**src/rtl/xadc_drp_arbiter.sv**
```systemverilog
// XADC DRP arbiter: round-robin between the aux-channel scan and the host.
// One DRP transaction outstanding at a time, with a DRDY timeout.
module xadc_drp_arbiter #(
  parameter int NUM_CH         = 4,
  parameter int TIMEOUT_CYCLES = 255
) (
  input  logic        S_AXI_ACLK,
  input  logic        S_AXI_ARESETN,
  input  logic        EOS,
  output logic [6:0]  DADDR,
  output logic        DEN,
  output logic        DWE,
  output logic [15:0] DI,
  input  logic [15:0] DO,
  input  logic        DRDY,
  input  logic        host_req,
  input  logic        host_we,
  input  logic [6:0]  host_addr,
  input  logic [15:0] host_wdata,
  output logic        host_ack,
  output logic [15:0] host_rdata,
  output logic        host_err,
  output logic [11:0] MEASURED_AUX0,
  output logic [11:0] MEASURED_AUX1,
  output logic [11:0] MEASURED_AUX2,
  output logic [11:0] MEASURED_AUX3,
  output logic        scan_done,
  output logic        scan_overrun,
  output logic        scan_err
);

  localparam int CW =
    (TIMEOUT_CYCLES > 255) ? $clog2(TIMEOUT_CYCLES + 1) : 8;
  localparam logic [CW-1:0] TO_LAST = CW'(TIMEOUT_CYCLES - 1);
  localparam logic [1:0]    CH_LAST = 2'(NUM_CH - 1);

  typedef enum logic [2:0] {
    IDLE,
    SCAN_ISSUE,
    SCAN_WAIT,
    HOST_ISSUE,
    HOST_WAIT
  } state_t;

  state_t        state;
  logic [1:0]    ch;
  logic [1:0]    ch_inc;
  logic [CW-1:0] cnt;
  logic          scan_pending;
  logic          last_host;
  logic [11:0]   aux [4];

  logic scan_req;
  logic host_live;
  logic in_scan;
  logic grant_scan;
  logic grant_host;
  logic timed_out;

  // EOS counts as a scan request in the same cycle so a tie
  // with host_req from reset is resolved in favour of the scan.
  assign scan_req   = scan_pending | EOS;
  assign host_live  = host_req & ~host_ack;
  assign in_scan    = (state == SCAN_ISSUE) || (state == SCAN_WAIT);
  assign grant_scan = (state == IDLE) && scan_req &&
                      (!host_live || last_host);
  assign grant_host = (state == IDLE) && host_live &&
                      (!scan_req || !last_host);
  assign timed_out  = (cnt >= TO_LAST);
  assign ch_inc     = ch + 2'd1;

  assign MEASURED_AUX0 = (NUM_CH > 0) ? aux[0] : 12'd0;
  assign MEASURED_AUX1 = (NUM_CH > 1) ? aux[1] : 12'd0;
  assign MEASURED_AUX2 = (NUM_CH > 2) ? aux[2] : 12'd0;
  assign MEASURED_AUX3 = (NUM_CH > 3) ? aux[3] : 12'd0;

  always_ff @(posedge S_AXI_ACLK or negedge S_AXI_ARESETN) begin
    if (!S_AXI_ARESETN) begin
      state        <= IDLE;
      DEN          <= 1'b0;
      DWE          <= 1'b0;
      DADDR        <= 7'd0;
      DI           <= 16'd0;
      host_ack     <= 1'b0;
      host_err     <= 1'b0;
      host_rdata   <= 16'd0;
      scan_done    <= 1'b0;
      scan_overrun <= 1'b0;
      scan_err     <= 1'b0;
      scan_pending <= 1'b0;
      ch           <= 2'd0;
      cnt          <= '0;
      last_host    <= 1'b1;
      for (int i = 0; i < 4; i++) aux[i] <= 12'd0;
    end else begin
      DEN          <= 1'b0;
      host_ack     <= 1'b0;
      host_err     <= 1'b0;
      scan_done    <= 1'b0;
      scan_err     <= 1'b0;
      scan_overrun <= EOS & (scan_pending | in_scan);

      // A grant consumes the pending request; an EOS on top of an
      // already-pending one is coalesced and kept for later.
      if (grant_scan)
        scan_pending <= EOS & scan_pending;
      else if (EOS)
        scan_pending <= 1'b1;

      unique case (state)
        IDLE: begin
          if (grant_scan) begin
            state     <= SCAN_ISSUE;
            ch        <= 2'd0;
            DEN       <= 1'b1;
            DWE       <= 1'b0;
            DADDR     <= 7'h10;
            cnt       <= '0;
            last_host <= 1'b0;
          end else if (grant_host) begin
            state     <= HOST_ISSUE;
            DEN       <= 1'b1;
            DWE       <= host_we;
            DADDR     <= host_addr;
            DI        <= host_wdata;
            cnt       <= '0;
            last_host <= 1'b1;
          end
        end
        SCAN_ISSUE: begin
          state <= SCAN_WAIT;
          cnt   <= cnt + CW'(1);
        end
        SCAN_WAIT: begin
          if (DRDY || timed_out) begin
            if (DRDY)
              aux[ch] <= DO[15:4];
            else
              scan_err <= 1'b1;
            if (ch != CH_LAST) begin
              state <= SCAN_ISSUE;
              ch    <= ch_inc;
              DEN   <= 1'b1;
              DWE   <= 1'b0;
              DADDR <= 7'h10 + {5'd0, ch_inc};
              cnt   <= '0;
            end else begin
              state     <= IDLE;
              ch        <= 2'd0;
              scan_done <= 1'b1;
            end
          end else begin
            cnt <= cnt + CW'(1);
          end
        end
        HOST_ISSUE: begin
          state <= HOST_WAIT;
          cnt   <= cnt + CW'(1);
        end
        HOST_WAIT: begin
          if (DRDY) begin
            state    <= IDLE;
            host_ack <= 1'b1;
            if (!DWE) host_rdata <= DO;
          end else if (timed_out) begin
            state    <= IDLE;
            host_ack <= 1'b1;
            host_err <= 1'b1;
          end else begin
            cnt <= cnt + CW'(1);
          end
        end
        default: state <= IDLE;
      endcase
    end
  end

endmodule
```
**config.mk**
```make
export PLATFORM = ihp-sg13g2
export DESIGN_NAME = xadc_drp_arbiter
export DESIGN_NICKNAME = d
export VERILOG_FILES = /design/src/rtl/xadc_drp_arbiter.sv
export SDC_FILE = /design/constraint.sdc
export NUM_CORES = 1
export LEC_CHECK = 0
export ABC_AREA = 0
export BUFFER_PORTS_ARGS = -buffer_cell sg13g2_buf_4
export CELL_PAD_IN_SITES_DETAIL_PLACEMENT = 0
export CELL_PAD_IN_SITES_GLOBAL_PLACEMENT = 1
export CORE_ASPECT_RATIO = 0.6
export CORE_MARGIN = 25
export CORE_UTILIZATION = 43
export DETAILED_ROUTE_END_ITERATION = 12
export PLACE_DENSITY = 0.81
export SLEW_MARGIN = 5
export SYNTH_ARGS = -nofsm -noshare
export SYNTH_HDL_FRONTEND = slang
export SYNTH_SLANG_ARGS = --single-unit
export TNS_END_PERCENT = 10
```
**constraint.sdc**
```tcl
create_clock -name S_AXI_ACLK -period 1.6 [get_ports S_AXI_ACLK]
set_input_delay 0.32 -clock S_AXI_ACLK [delete_from_list [all_inputs] [get_ports S_AXI_ACLK]]
set_output_delay 0.32 -clock S_AXI_ACLK [all_outputs]
set_load 0.005 [all_outputs]
```
==> impl_metrics.tcl <==
set metrics [dict create \
    yosysUniqueCellTypes 32 \
    cts_buffers 17 \
    p_leak_nw 587 \
    crit_required_ns 1.77 \
    initial_core_util 0.440 \
    final_util 0.591 \
    ys_ff_latch 109 \
    die_x_um 230 \
    synthSimpleGateAreaFrac 0.0937 \
    grt-ovfl-total 0 \
    fin_ws_ns 0.234 \
    metal4_usage 0 \
    grt_start_max_net_pins 17 \
    grt_first_pass_wirelength_um 26700 \
    vdd_drop_max_uv 12900 \
    mostFrequentLayoutCells "buf_4, dfrbpq_1, mux2_1, buf_1, o21ai_1" \
    powerDensity_nw_per_um2 982 \
    ys_warn_count 1 \
    muxShareOfSynthArea 0.176 \
    outcome "complete, but fails checks" \
    layout_commonest_cell "buf_4" \
    place_area_um2 10400 \
    cp.arrival_ns 1.54 \
    power_switching_mw 2.34 \
    ctsHoldBuffers 0 \
    wl_per_cell_um 34.8 \
    worstMarginPinSlew_ns 0.272 \
    synth_compound_area_frac 0.0516 \
    io_buffer_count 138 \
    netSwitchingFraction 0.213 \
    core-area_um2 18900 \
    p_comb_frac 0.269 \
    antenna_found_initial 0 \
    rsz0062_at_grt "false" \
    cts.root.buffer_cell "buf_8" \
    regArea_um2 5340 \
    syn-num-nets 386 \
    nNetsFinal 566 \
    path_class "reg2reg" \
    worstPathMaxFanout 8 \
    ctsLongestPathBuffers 2 \
    fin_crit_ns 1.37 \
    syn_inst 341 \
    place.gp.congestion 0.540 \
    gr-usage-metal3 0.115 \
    cts-resized-gates 0 \
    seqPwrFrac 0.527 \
    synthXorXnorAreaFrac 0.00349 \
    design_area_um2 11200 \
    final-hold-violation-count 0 \
    rows 28 \
    clock_sinks 109 \
    place_hpwl_um 14800 \
    viasPerCell 6.16 \
    detail_route.first_pass.iterations 4 \
    n_tap_cell 0 \
    place_worst_setup_slack_ns 0.160 \
    yosysSeqAreaShare 0.641 \
    cts_tree "built" \
    p_clk_frac 0.205 \
    area_growth_pct 34.4 \
    violations "fanout limit" \
    synth_flop_cell "dfrbpq_1" \
    crit_path_end_kind "register" \
    fmaxAchievable_ghz 0.732 \
    htree_levels 4 \
    io_pins 139 \
    wl_um 18100 \
    tns_ns 0 \
    multi_input_area_um2 2710 \
    drv_cap 0 \
    drive_gt1_frac 0.320 \
    syn_avg_cell_area_um2 24.4 \
    slew_violations 0 \
    grt_use_metal2 0.158 \
    synth_comb_area_leader "multiplexers" \
    drc 0 \
    slew_headroom 0.892 \
    netlist_area_um2 8330 \
    skew_ns 0.00912 \
    antenna_cells 0 \
    cts_setup_buffers 0 \
    nFillCells 925 \
    die-area_um2 36200 \
    finalSetupViolations 0 \
    clkTransAtPathRegs_ns 0.03 \
    drv_fanout 1 \
    grt_pass1_vias 3515 \
    die_y_um 158 \
    drt-initial-drc-count 115 \
    drtAntennaViolNets 0 \
    p_int_mw 8.66 \
    hp-class "in2reg" \
    busiest_layer "Metal2" \
    vias 3218 \
    layout_worst_path_cycle_share 0.854 \
    track_usage 0.0671 \
    worstSkewPairLatency_ns 0.30 \
    start_kind "register" \
]
## registers in the layout (all words and copies together) (netlist names), 2 cells and up
register	cells
state	3
DI	16
MEASURED_AUX0	12
DADDR	7
ch	2
MEASURED_AUX1	12
cnt	8
MEASURED_AUX2	12
MEASURED_AUX3	12
host_rdata	16
## logic make-up after synthesis
logic type / Yosys count
mux: 81
buf+inv: 28
flops: 109
xor+xnor: 2
simple gates: 80
compound gates: 41
## synth_stat cells (all sizes together) (3+ instances only)
| cell type | instances | area (µm²) |
|---|---|---|
| a21o | 8 | 102 |
| a21oi | 6 | 59.9 |
| a22oi | 7 | 75.9 |
| and2 | 5 | 45.4 |
| buf | 18 | 227 |
| dfrbpq | 109 | 5340 |
| inv | 10 | 54.4 |
| mux2 | 81 | 1470 |
| nand2 | 16 | 116 |
| nand2b | 6 | 54.4 |
| nand3 | 5 | 45.4 |
| nand3b | 5 | 63.5 |
| nand4 | 4 | 43.5 |
| nor2 | 12 | 98.0 |
| nor2b | 3 | 27.2 |
| nor4 | 8 | 87.1 |
| o21ai | 18 | 163 |
| or3 | 9 | 114 |
## critical path, stage by stage (launching register included)
cell,delay (ns)
dfrbpq_1,0.24
nor2_2,0.16
nand3_1,0.16
nor2_1,0.11
and2_1,0.21
buf_4,0.19
mux2_1,0.18
## path summary, 6_finish.rpt
kind / startpoint / endpoint / slack [ns] / depth (start not counted)
max: state[2] / MEASURED_AUX2[0] / 0.23 / 6
min: EOS / scan_overrun / 0.18 / 3
max reg2reg: state[2] / MEASURED_AUX2[0] / 0.23 / 6
min reg2reg: DADDR[4] / DADDR[4] / 0.29 / 2
max in group asynchronous: S_AXI_ARESETN / MEASURED_AUX3[6] / 0.87 / 3
min in group asynchronous: S_AXI_ARESETN / MEASURED_AUX2[4] / 0.36 / 2
## power groups by stage
| stage | registers [mW] | logic, mW | clock network, mW |
|---|---|---|---|
| after global routing | 5.90 | 3.24 | 2.39 |
| after CTS | 5.80 | 3.02 | 2.28 |
| after floorplan | 5.68 | 1.40 | 0 |
| after global placement | 5.80 | 2.96 | 0 |
| final | 5.79 | 2.95 | 2.25 |
| after detailed placement | 5.82 | 3.01 | 0 |
## layer usage
layer / share of wire / routed length, µm / vias to the layer above
Metal5: 0 / 0 / -
Metal4: 0.012 / 211 / 0
Metal3: 0.48 / 8690 / 43
Metal2: 0.51 / 9240 / 1509
Metal1: - / - / 1666
## stage by stage
step	total power [mW]	hold slack [ns]	cells
after CTS	11.1	0.159	522
after floorplan	7.08	0.270	341
after detailed placement	8.83	0.280	502
after global placement	8.76	0.277	502
after global routing	11.5	0.163	522
final	11.0	0.178	522
## final cells by class
cell class | instances | share of cell area
multi-input combinational | 204 | 0.242
clock inverter | 3 | 0.00146
timing repair buffer | 179 | 0.208
sequential | 109 | 0.477
clock buffer | 17 | 0.0669
inverter | 10 | 0.00486
No activity file was read; power rests on OpenSTA's default activity.
